[src/rtl/sweep_pkg.sv]
// Shared types and default widths for the sweep controller.
// SWEEP_DWELL_EN adds the endpoint dwell states to the state encoding.
package sweep_pkg;

    localparam int unsigned SWEEP_N = 4;
    localparam int unsigned SWEEP_C = 8;
    localparam int unsigned SWEEP_D = 4;

`ifdef SWEEP_DWELL_EN
    typedef enum logic [2:0] {
        S_IDLE     = 3'd0,
        S_UP       = 3'd1,
        S_DOWN     = 3'd2,
        S_DWELL_HI = 3'd3,
        S_DWELL_LO = 3'd4
    } sweep_state_t;
`else
    typedef enum logic [1:0] {
        S_IDLE = 2'd0,
        S_UP   = 2'd1,
        S_DOWN = 2'd2
    } sweep_state_t;
`endif

endpackage

[src/rtl/sweep_dwell_tmr.sv]
// Endpoint dwell timer: loads a hold length, counts down to zero, and flags
// the last cycle of the hold. Only instantiated when SWEEP_DWELL_EN is defined.
module sweep_dwell_tmr #(
    parameter int unsigned D = 4
) (
    input  logic         clk,
    input  logic         rst,
    input  logic         load,
    input  logic [D-1:0] load_val,
    output logic         expire
);

    logic [D-1:0] cnt;

    always_ff @(posedge clk) begin
        if (rst) begin
            cnt <= '0;
        end else if (load) begin
            cnt <= load_val;
        end else if (cnt != '0) begin
            cnt <= cnt - 1'b1;
        end
    end

    // A hold of length L spends L cycles in the dwell state: leave when cnt reaches 1.
    assign expire = (cnt == D'(1));

endmodule

[src/rtl/sweep_ctrl.sv]
// Triangle sweep controller: counts lo..hi..lo for num_sweeps runs (0 = forever).
// Define SWEEP_DWELL_EN to add the dwell port and endpoint hold states.
module sweep_ctrl
    import sweep_pkg::*;
#(
    parameter int unsigned N = SWEEP_N,
    parameter int unsigned C = SWEEP_C,
    parameter int unsigned D = SWEEP_D
) (
    input  logic         clk,
    input  logic         rst,
    input  logic         start,
    input  logic         abort,
    input  logic [N-1:0] lo,
    input  logic [N-1:0] hi,
    input  logic [C-1:0] num_sweeps,
`ifdef SWEEP_DWELL_EN
    input  logic [D-1:0] dwell,
`endif
    output logic [N-1:0] dout,
    output logic         up,
    output logic         busy,
    output logic         done,
    output logic         err
);

    sweep_state_t state;
    logic [N-1:0] dout_q;
    logic [N-1:0] lo_q;
    logic [N-1:0] hi_q;
    logic [C-1:0] num_q;
    logic [C-1:0] cnt_q;
    logic [C-1:0] cnt_inc;
    logic         last_sweep;

    assign cnt_inc    = cnt_q + 1'b1;
    assign last_sweep = (num_q != '0) && (cnt_inc == num_q);

`ifdef SWEEP_DWELL_EN
    logic [D-1:0] dwell_q;
    logic         tmr_load;
    logic         tmr_expire;

    // Loading on every turnaround is harmless: the count is only consulted in dwell states.
    always_comb begin
        tmr_load = 1'b0;
        if (state == S_UP && dout_q == hi_q) begin
            tmr_load = 1'b1;
        end else if (state == S_DOWN && dout_q == lo_q && !last_sweep) begin
            tmr_load = 1'b1;
        end
    end

    sweep_dwell_tmr #(.D(D)) u_dwell_tmr (
        .clk      (clk),
        .rst      (rst),
        .load     (tmr_load),
        .load_val (dwell_q),
        .expire   (tmr_expire)
    );
`else
    if (D == 0) begin : g_bad_d
        $error("sweep_ctrl: D must be nonzero");
    end
`endif

    always_ff @(posedge clk) begin
        if (rst) begin
            state  <= S_IDLE;
            dout_q <= '0;
            lo_q   <= '0;
            hi_q   <= '0;
            num_q  <= '0;
            cnt_q  <= '0;
            done   <= 1'b0;
            err    <= 1'b0;
`ifdef SWEEP_DWELL_EN
            dwell_q <= '0;
`endif
        end else begin
            done <= 1'b0;
            err  <= 1'b0;
            if (state == S_IDLE) begin
                if (start && !abort) begin
                    if (lo < hi) begin
                        lo_q   <= lo;
                        hi_q   <= hi;
                        num_q  <= num_sweeps;
                        dout_q <= lo;
                        cnt_q  <= '0;
                        state  <= S_UP;
`ifdef SWEEP_DWELL_EN
                        dwell_q <= dwell;
`endif
                    end else begin
                        err <= 1'b1;
                    end
                end
            end else if (abort) begin
                state <= S_IDLE;
            end else begin
                case (state)
                    S_UP: begin
                        if (dout_q != hi_q) begin
                            dout_q <= dout_q + 1'b1;
                        end else begin
`ifdef SWEEP_DWELL_EN
                            state <= (dwell_q != '0) ? S_DWELL_HI : S_DOWN;
`else
                            state <= S_DOWN;
`endif
                        end
                    end
                    S_DOWN: begin
                        if (dout_q != lo_q) begin
                            dout_q <= dout_q - 1'b1;
                        end else begin
                            cnt_q <= cnt_inc;
                            if (last_sweep) begin
                                state <= S_IDLE;
                                done  <= 1'b1;
                            end else begin
`ifdef SWEEP_DWELL_EN
                                state <= (dwell_q != '0) ? S_DWELL_LO : S_UP;
`else
                                state <= S_UP;
`endif
                            end
                        end
                    end
`ifdef SWEEP_DWELL_EN
                    S_DWELL_HI: if (tmr_expire) state <= S_DOWN;
                    S_DWELL_LO: if (tmr_expire) state <= S_UP;
`endif
                    default: state <= S_IDLE;
                endcase
            end
        end
    end

    assign dout = dout_q;
    assign up   = (state == S_UP);
    assign busy = (state != S_IDLE);

endmodule

[config.mk]
export PLATFORM = asap7
export DESIGN_NAME = sweep_ctrl
export DESIGN_NICKNAME = d
export VERILOG_FILES = /design/src/rtl/sweep_pkg.sv /design/src/rtl/sweep_dwell_tmr.sv /design/src/rtl/sweep_ctrl.sv
export SDC_FILE = /design/constraint.sdc
export NUM_CORES = 1
export LEC_CHECK = 0
export BUFFER_PORTS_ARGS = -buffer_cell BUFx4_ASAP7_75t_R
export CAP_MARGIN = 20
export CORE_AREA = 1 1 12.1 12.3
export CORNER = WC
export DETAILED_ROUTE_END_ITERATION = 16
export DIE_AREA = 0 0 13.1 13.3
export PLACE_DENSITY_LB_ADDON = 0.2
export REMOVE_ABC_BUFFERS = 1
export SYNTH_ARGS = -nofsm -noshare
export SYNTH_HDL_FRONTEND = slang
export SYNTH_HIERARCHICAL = 1
export SYNTH_MINIMUM_KEEP_SIZE = 0
export SYNTH_SLANG_ARGS = --single-unit
[constraint.sdc]
# times in ps, capacitances in fF
create_clock -name clk -period 400 [get_ports clk]
set_input_delay 80 -clock clk [delete_from_list [all_inputs] [get_ports clk]]
set_output_delay 80 -clock clk [all_outputs]
set_load 2 [all_outputs]
==> key figures, run 1 <==
Run status
  • Status: finished, violations left
  • Violated checks: negative setup slack

Hold path
  • Worst hold stages: 2
  • Type of the tightest min-delay check: input pin to flop
  • Hold endpoint: state[1]
  • Worst hold start: rst

Routing
  • Drt drc: 0
  • Drt first-iter violations: 66
  • Wl on M2: 318 um
  • Remaining antenna violation count: 0
  • Routed WL: 697 um
  • M4 Wirelength: 26 um
  • Wire per inst: 1.71 um
  • Via-to-Cell Ratio: 5.83
  • Initial DRT Pass Iterations: 2
  • Vias: 2,377
  • M3 Routed Length: 325 um

Power and ir drop
  • P_int: 194 uW
  • PD cells: 7040 nW/um2
  • Seq pwr share: 0.325
  • Total leakage power: 588 nW
  • Logic pwr share: 0.501
  • Worst vdd ir: 2.51 mV
  • Clk pwr share: 0.175
  • Sw Share: 0.327
  • Switching Power: 94.6 uW

STA
  • Clock skew: 4.36 ps
  • Max Slew Vio Count: 0
  • Worst-margin pin slew: 126 ps
  • Final worst slack: -7.59 ps
  • Hold_ws: 32.1 ps
  • Setup violators final: 9
  • Final hold viol count: 0
  • Setup Total Neg Slack: -45.7 ps
  • Worst rel slew slack: 0.607
  • Fin crit share: 1.02
  • Fin crit period: 408 ps
  • Peak Freq: 2.45 GHz
  • RSZ-0062 raised after global routing: yes

Worst setup path
  • Reg2reg end: cnt_q[6]
  • Delay-heaviest family, CP: simple AND/OR/NAND/NOR gates
  • Worst-path maximum fanout: 5
  • Critical R2R Launch: dout[1]
  • Worst path slowest cell: DFFHQNx1
  • CP Class: flop to flop
  • CP Launch Type: flop
  • Cell depth of the worst flop-to-flop path: 8
  • Cell Chain, Critical Path: XOR2x2, OR4x1, BUFx3, NOR2x2, BUFx6f, NOR2x1, AO22x1, AND2x2
  • Crit path arrival time: 485 ps
  • Number of cells on the critical path: 8
  • WP buf/inv: 2
  • Worst endpoint required time: 477 ps
  • Reg2Reg Setup Slack: -8 ps
  • Largest stage delay, worst path: 100 ps
  • Setup crit end kind: flop

GRT
  • Largest net degree at the start of global routing: 19
  • First-pass GRT wire length: 1080 um
  • Vias in the first global route: 2,247
  • All-Layer GR Usage: 0.0496
  • Global route total overflow: 0

Synthesis
  • Post-Syn Area: 31.2 um2
  • Library cells used by synthesis: 35
  • Synth Warn #: 32
  • Seq cells post-synth: 32
  • Syn Inst Count: 249
  • Sequential fraction of the synthesis area: 0.299
  • Mapped Avg Cell Area: 0.125 um2

Layout
  • Ant diodes: 0
  • Fill count: 638
  • Final instance area: 41.1 um2
  • Non-filler cells, final: 408
  • Share of cells above drive strength 1: 0.564
  • Syn-to-layout area delta: 31.9%
  • Net count, final: 346

Place
  • Pre-CTS setup slack: -64.6 ps
  • GP Congestion: 0.500
  • PortBufs: 27
  • Dpl cells: 385
  • Dpl hpwl: 517 um
  • Post-DP Area: 38.5 um2

Job
  • Max-cap violation count: 0

Floorplan
  • Top-level port count: 28
  • Die height: 13.3 um
  • Cell row count: 41
  • Die X: 13.1 um
  • Die Area: 174 um2
  • Starting Density: 0.254
  • Floorplan core area: 123 um2

Clock tree
  • CTS tree: done
  • Worst-skew pair later-pin latency: 80 ps
  • H-tree levels: 2
  • Hold Buf Count CTS: 0
  • CTS clk-pin slew, worst paths: 32 ps
  • TritonCTS Sinks: 32
  • Number of buffers created by CTS: 5
  • Largest buffer count on any clock path: 2
  • Clock Tree Root: BUFx4
## cells in the final DEF (no fill, tap or decap), drive strengths merged
cell	count
AND2	11
AND3	9
AND4	4
AND5	1
AO21	10
AO211	3
AO22	1
AO221	2
AO31	1
AOI21	4
AOI211	1
AOI22	1
AOI221	3
BUF	106
DFFHQN	32
FA	1
INV	26
NAND2	26
NOR2	6
NOR3	1
OA21	10
OA211	20
OA222	1
OA31	2
OAI21	3
OAI22	1
OR2	5
OR3	9
OR4	5
OR5	1
XNOR2	8
XOR2	12
## registers in the layout, summed over array words and instances, names as in the netlist
signal / flops
hi_q: 4
cnt_q: 8
err: 1
dout: 4
done: 1
num_q: 8
state: 2
lo_q: 4
## worst max-delay path by stage
stage / startpoint / endpoint / slack, ps
2_1_floorplan: hi[1] / dout[3] / -73
3_3_place_gp: hi[1] / num_q[7] / -65
3_5_place_dp: hi[1] / num_q[7] / -65
4_1_cts: dout[1] / cnt_q[1] / -10
5_1_grt: dout[3] / cnt_q[6] / -19
6_report: dout[1] / cnt_q[6] / -8
## metrics by stage
step / util / power, mW
6_report: 0.336 / 0.290
5_1_grt: 0.336 / 0.302
4_1_cts: 0.328 / 0.286
3_5_place_dp: 0.314 / 0.223
3_3_place_gp: 0.314 / 0.224
2_1_floorplan: - / 0.178
## what timing repair did
item                                    4_1_cts  5_1_grt
pin swaps                                     7       16
endpoints found under the setup margin       17       33
cloned                                        0        2
setup buffers                                 9        4
resized for setup                            11        6
## final cells by class
type | instances | area, um2 | area share
sequential | 32 | 9.33 | 0.227
multi-input combinational | 162 | 18.8 | 0.458
tap | 82 | 2.39 | 0.0582
timing repair buffer | 98 | 8.59 | 0.209
inverter | 26 | 1.20 | 0.0291
clock buffer | 8 | 0.773 | 0.0188
## worst register-to-register path: stages (launching register included)
cell and delay, ps:
DFFHQNx1 100, XOR2x2 49, OR4x1 71, BUFx3 43, NOR2x2 23, BUFx6f 32
NOR2x1 13, AO22x1 43, AND2x2 30
## synth_stat cells, drive strengths merged
cell / instances / share of area
AND2: 11 / 0.031
AND3: 9 / 0.025
AND4: 4 / 0.013
AND5: 1 / 0.0037
AO21: 10 / 0.028
AO211: 2 / 0.015
AO22: 1 / 0.0042
AO221: 2 / 0.0094
AO31: 1 / 0.0075
AOI21: 4 / 0.015
AOI211: 1 / 0.0056
AOI22: 1 / 0.0047
AOI221: 3 / 0.020
BUF: 30 / 0.074
DFFHQN: 32 / 0.30
FA: 1 / 0.0065
INV: 26 / 0.037
NAND2: 26 / 0.073
NOR2: 6 / 0.017
NOR3: 1 / 0.0051
OA21: 10 / 0.033
OA211: 20 / 0.075
OA222: 1 / 0.0056
OA31: 2 / 0.014
OAI21: 3 / 0.011
OAI22: 1 / 0.0047
OR2: 5 / 0.014
OR3: 9 / 0.025
OR4: 5 / 0.016
OR5: 1 / 0.0037
XNOR2: 8 / 0.042
XOR2: 12 / 0.062
## metal layers
metal  GRT usage  share of wire
M5        0.0215          0.039
M4        0.0112          0.037
M3        0.0905           0.47
M7             0              0
M6             0              0
M2         0.121           0.46
## power groups by stage
| stage | clock (mW) | sequential [mW] | combinational, mW |
|---|---|---|---|
| CTS | 0.0520 | 0.0941 | 0.140 |
| floorplan | 0 | 0.100 | 0.0775 |
| global route | 0.0548 | 0.0946 | 0.153 |
| global placement | 0 | 0.0981 | 0.126 |
| finish | 0.0506 | 0.0940 | 0.145 |
| detailed placement | 0 | 0.0982 | 0.125 |
## cells by family (layout without fill, tap and decap cells)
kind of cell             count (synthesis)  count (layout)  synth area share
buffers and inverters                   56             132             0.111
AND/OR/NAND/NOR                         78              78             0.227
flip-flops                              32              32             0.299
XOR/XNOR                                20              20             0.104
adder cells (fa/ha/maj)                  1               1           0.00655
AO/OA/AOI/OAI                           62              63             0.252
Power figures use the tool's default switching activity.
==> run 2, diff against run 1 <==
CORE_AREA = 1 1 11.3 11.5   (was 1 1 12.1 12.3)
DIE_AREA = 0 0 12.3 12.5   (was 0 0 13.1 13.3)
==> run 2 against run 1 <==
Compared with the run above:
- the run still ends with negative setup slack unresolved
- power shrank 6.0%
- first-iteration DRC count shrank 44%
- die area shrank 12%
- critical path depth shrank 2
- combinational power is essentially flat
- register-to-register slack lost 9 ps
- sequential power is essentially flat
- utilization grew 5.1 points
- sequential share of layout area grew 0.21 points
- via count shrank 1.3%
- critical endpoint is now cnt_q[1]
- largest power group unchanged
- highest routed layer unchanged
==> key figures, run 2 (synthesized netlist as in run 1, its figures left out) <==
Layout
  • Most frequent cells in the layout: BUFx2, DFFHQNx1, NAND2x1, BUFx4, INVx1
  • Non-filler cells, final: 400
  • Ant diodes: 0
  • Register area: 9.33 um2
  • Largest regs: cnt_q: 8 flops, num_q: 8 flops
  • Final instance area: 40.7 um2
  • Net count, final: 347
  • Multi-input gate area: 18.9 um2
  • Share of cells above drive strength 1: 0.565
  • Syn-to-layout area delta: 30.7%
  • Most common cell after layout, fill and taps aside: BUFx2
  • Fill count: 546

Clock tree
  • TritonCTS Sinks: 32
  • Clock Tree Root: BUFx2
  • Number of buffers created by CTS: 5
  • Largest buffer count on any clock path: 2
  • CTS tree: done
  • H-tree levels: 2
  • Worst-skew pair later-pin latency: 76 ps
  • CTS clk-pin slew, worst paths: 44 ps

STA
  • Setup Total Neg Slack: -83.1 ps
  • Hold_ws: 32.2 ps
  • Fin crit share: 1.04
  • RSZ-0062 raised after global routing: yes
  • Final worst slack: -16.7 ps
  • Peak Freq: 2.40 GHz
  • Worst-margin pin slew: 141 ps
  • Worst rel slew slack: 0.561
  • Max Slew Vio Count: 0
  • Final hold viol count: 0
  • Clock skew: 6.78 ps
  • Setup violators final: 10
  • Fin crit period: 417 ps

Hold path
  • Worst hold start: rst
  • Hold endpoint: state[1]
  • Worst hold stages: 2
  • Type of the tightest min-delay check: input pin to flop

Power and ir drop
  • Worst vdd ir: 1.93 mV
  • PD cells: 6680 nW/um2
  • Seq pwr share: 0.346
  • Total leakage power: 589 nW
  • Sw Share: 0.338
  • Logic pwr share: 0.534
  • P_int: 180 uW
  • Switching Power: 92.0 uW
  • Clk pwr share: 0.121

Floorplan
  • Floorplan core area: 105 um2
  • Die X: 12.3 um
  • Top-level port count: 28
  • Cell row count: 38
  • Die Area: 154 um2
  • Die height: 12.5 um
  • Starting Density: 0.296

Routing
  • Remaining antenna violation count: 0
  • Drt drc: 0
  • M4 Wirelength: 36 um
  • Initial DRT Pass Iterations: 4
  • Wl on M2: 296 um
  • Wire per inst: 1.62 um
  • Routed WL: 647 um
  • M3 Routed Length: 292 um
  • Via-to-Cell Ratio: 5.87
  • Vias: 2,347
  • Drt first-iter violations: 37

Place
  • Dpl cells: 380
  • Post-DP Area: 38.4 um2
  • Dpl hpwl: 502 um
  • Pre-CTS setup slack: -63.0 ps
  • PortBufs: 27
  • GP Congestion: 0.523

Job
  • Max-cap violation count: 0

Worst setup path
  • CP Class: flop to flop
  • Worst-path maximum fanout: 8
  • Crit path arrival time: 469 ps
  • CP Launch Type: flop
  • Worst endpoint required time: 452 ps
  • Critical R2R Launch: dout[2]
  • Reg2reg end: cnt_q[1]
  • Setup crit end kind: flop
  • Reg2Reg Setup Slack: -17 ps
  • Cell depth of the worst flop-to-flop path: 6

GRT
  • Vias in the first global route: 2,255
  • First-pass GRT wire length: 1040 um
  • All-Layer GR Usage: 0.0543
  • Global route total overflow: 0
  • Largest net degree at the start of global routing: 19

Run status
  • Violated checks: negative setup slack
  • Status: finished, violations left
-- run 2: what timing repair did --
item	CTS	global route
setup endpoints to repair	17	18
hold buffers	0	0
setup buffers	5	10
pin swaps	13	11
gates resized for setup	13	14
-- run 2: worst max path at each step --
| stage | start | end | slack, ps |
|---|---|---|---|
| after floorplan | hi[1] | dout[3] | -73 |
| after global placement | hi[1] | hi_q[1] | -61 |
| after detailed placement | hi[1] | dout[0] | -63 |
| after CTS | dout[1] | cnt_q[1] | -11 |
| after global routing | dout[1] | cnt_q[1] | -21 |
| final | dout[2] | cnt_q[1] | -17 |
-- run 2: through the flow --
step	power [mW]	utilization
after global routing	0.284	0.387
after CTS	0.267	0.376
after floorplan	0.178	-
after global placement	0.224	0.365
final	0.272	0.387
after detailed placement	0.224	0.365
-- run 2: layout make-up --
cell class / instances / area share
inverters: 26 / 0.0304
flip-flops and latches: 32 / 0.229
well taps: 76 / 0.0544
repair buffers: 100 / 0.213
clock buffers: 5 / 0.00895
multi-input cells: 161 / 0.464
-- run 2: metal layers --
metal	up-vias	track usage	share of wire
M7	-	0	0
M6	0	0	0
M5	0	0.0201	0.034
M4	24	0.0144	0.056
M3	77	0.101	0.45
M2	1262	0.130	0.46
M1	984	-	-
-- run 2: power by group through the flow --
| stage | combinational, mW | sequential [mW] | clock (mW) |
|---|---|---|---|
| after floorplan | 0.0775 | 0.100 | 0 |
| after global placement | 0.125 | 0.0986 | 0 |
| after detailed placement | 0.125 | 0.0985 | 0 |
| after CTS | 0.138 | 0.0941 | 0.0345 |
| after global routing | 0.152 | 0.0945 | 0.0371 |
| final | 0.145 | 0.0941 | 0.0329 |
-- run 2: worst max-delay path: stages (launching register included) --
cell and delay, ps:
DFFHQNx1 108, XOR2x2 51, OR4x1 69, BUFx3 42
OR2x6 48, OR3x1 49, AOI221x1 24
==> run 3, diff against run 2 <==
clock period = 410 ps   (was 400 ps; I/O delays follow)
==> run 3 against run 2 <==
Compared with the run above:
- the flow still finishes with violations (negative setup slack)
- die area did not move
- combinational power barely moved
- fmax fell by 0.14%
- worst hold slack improved by 2.7 ps
- sequential power fell by 2%
- critical path type unchanged
- critical endpoint is now dout[3]
- critical path depth did not move
- final cell count rose by 0.50%
==> key figures, run 3 (synthesized netlist as in run 1, its figures left out) <==
Routing
  • M3 Routed Length: 301 um
  • Vias: 2,347
  • Initial DRT Pass Iterations: 3
  • Wire per inst: 1.60 um
  • M4 Wirelength: 29 um
  • Via-to-Cell Ratio: 5.84
  • Drt first-iter violations: 71
  • Remaining antenna violation count: 0
  • Wl on M2: 291 um
  • Routed WL: 642 um
  • Drt drc: 0

Power and ir drop
  • Total leakage power: 594 nW
  • Logic pwr share: 0.514
  • Worst vdd ir: 1.74 mV
  • Clk pwr share: 0.156
  • Switching Power: 91.4 uW
  • PD cells: 6810 nW/um2
  • P_int: 187 uW
  • Sw Share: 0.327
  • Seq pwr share: 0.330

STA
  • Worst-margin pin slew: 152 ps
  • RSZ-0062 raised after global routing: yes
  • Final worst slack: -7.31 ps
  • Max Slew Vio Count: 0
  • Setup violators final: 2
  • Worst rel slew slack: 0.524
  • Peak Freq: 2.40 GHz
  • Fin crit share: 1.02
  • Clock skew: 6.95 ps
  • Fin crit period: 417 ps
  • Final hold viol count: 0

Worst setup path
  • Crit path arrival time: 478 ps
  • Worst-path maximum fanout: 6
  • Largest stage delay, worst path: 106 ps
  • Reg2reg end: dout[3]
  • CP Launch Type: flop
  • Worst path slowest cell: DFFHQNx1
  • Reg2Reg Setup Slack: -7 ps
  • Setup crit end kind: flop
  • Critical R2R Launch: dout[1]
  • Worst endpoint required time: 470 ps
  • CP Class: flop to flop
  • Cell depth of the worst flop-to-flop path: 6
  • Cell Chain, Critical Path: XOR2x2, OR4x1, NAND2x1, AO21x2, AND4x1, AO31x2

Clock tree
  • Clock Tree Root: BUFx2
  • TritonCTS Sinks: 32
  • CTS clk-pin slew, worst paths: 44 ps
  • Number of buffers created by CTS: 5
  • Hold Buf Count CTS: 0
  • H-tree levels: 2
  • CTS tree: done
  • Worst-skew pair later-pin latency: 76 ps
  • Largest buffer count on any clock path: 2

Layout
  • Most frequent cells in the layout: BUFx2, DFFHQNx1, BUFx4, NAND2x1, INVx1
  • Net count, final: 347
  • Most common cell after layout, fill and taps aside: BUFx2
  • Ant diodes: 0
  • Share of cells above drive strength 1: 0.564
  • Final instance area: 41.1 um2
  • Largest regs: cnt_q: 8 flops, num_q: 8 flops
  • Post-layout util: 0.390
  • Syn-to-layout area delta: 31.7%

GRT
  • Global route total overflow: 0
  • First-pass GRT wire length: 1010 um
  • All-Layer GR Usage: 0.0528
  • Vias in the first global route: 2,095
  • Largest net degree at the start of global routing: 17

Job
  • Max-cap violation count: 0

Place
  • Dpl hpwl: 492 um
  • GP Congestion: 0.535
  • PortBufs: 27
  • Pre-CTS setup slack: -55.9 ps
  • Post-DP Area: 38.0 um2

Floorplan
  • Floorplan core area: 105 um2
  • Die height: 12.5 um
  • Die Area: 154 um2
  • Die X: 12.3 um
  • Starting Density: 0.296
  • Top-level port count: 28
  • Cell row count: 38

Run status
  • Status: finished, violations left
  • Violated checks: negative setup slack

Hold path
  • Type of the tightest min-delay check: input pin to flop
  • Worst hold start: rst
  • Worst hold stages: 2
  • Hold endpoint: state[1]
==> run 3: cell count changes in the layout (fill, tap and decap cells not counted) <==
cell,before,now
INVx2,1,3
BUFx4f,2,0
BUFx6f,5,6
BUFx10,0,1
INVx3,3,0
BUFx4,25,27
AND2x4,2,3
INVx1,22,23
AND2x2,9,8
==> run 3: what timing repair did <==
action                     4_1_cts  5_1_grt
pin swaps                        4       12
hold endpoints to repair         0        0
setup endpoints to repair       12       13
gates cloned                     0        0
resized for setup                7       15
setup buffers                    4       16
==> run 3: stage by stage <==
step / hold slack [ps] / setup TNS [ps] / std cells / total power [mW]
finish: 34.8 / -12.4 / 402 / 0.279
detailed placement: 122 / -1208 / 375 / 0.219
global placement: 123 / -1149 / 375 / 0.219
CTS: 31.2 / -12.2 / 386 / 0.268
global route: 26.5 / -155 / 402 / 0.291
floorplan: 75.0 / -1098 / 219 / 0.174
==> run 3: power groups by stage <==
stage / Sequential [mW] / Clock (mW) / Combinational, mW
floorplan: 0.0980 / 0 / 0.0756
global placement: 0.0968 / 0 / 0.122
finish: 0.0922 / 0.0437 / 0.144
CTS: 0.0924 / 0.0449 / 0.131
detailed placement: 0.0967 / 0 / 0.122
global route: 0.0929 / 0.0478 / 0.150
==> run 3: worst max-delay path by stage <==
stage / startpoint / to / slack, ps / cells after the start
after detailed placement: hi[1] / hi_q[3] / -56 / 8
final: dout[1] / dout[3] / -7 / 6
after CTS: state[1] / busy / -9 / 4
after global routing: dout[1] / dout[3] / -16 / 6
after floorplan: hi[1] / dout[3] / -65 / 6
after global placement: hi[1] / hi_q[1] / -54 / 8
==> run 3: per-layer routing <==
layer | vias to the layer above | track usage | part of all wire
M6 | 0 | 0 | 0
M4 | 22 | 0.0165 | 0.045
M7 | - | 0 | 0
M2 | 1266 | 0.125 | 0.45
M3 | 73 | 0.0979 | 0.47
M1 | 986 | - | -
M5 | 0 | 0.0184 | 0.031
==> run 3: worst max-delay path: cells and delay by family, from the launching register on <==
kind,cells,cell delay (ps)
AND/OR/NAND/NOR,3,155
flip-flops,1,106
AO/OA/AOI/OAI,2,91
XOR/XNOR,1,50
==> run 3: layout make-up <==
| cell class | count | area, um2 |
|---|---|---|
| Clock buffer | 7 | 0.642 |
| Tap cell | 76 | 2.22 |
| Timing Repair Buffer | 100 | 8.73 |
| Multi-Input combinational cell | 161 | 19.0 |
| Inverter | 26 | 1.18 |
| Sequential cell | 32 | 9.33 |
| Fill cell | 513 | 64.2 |
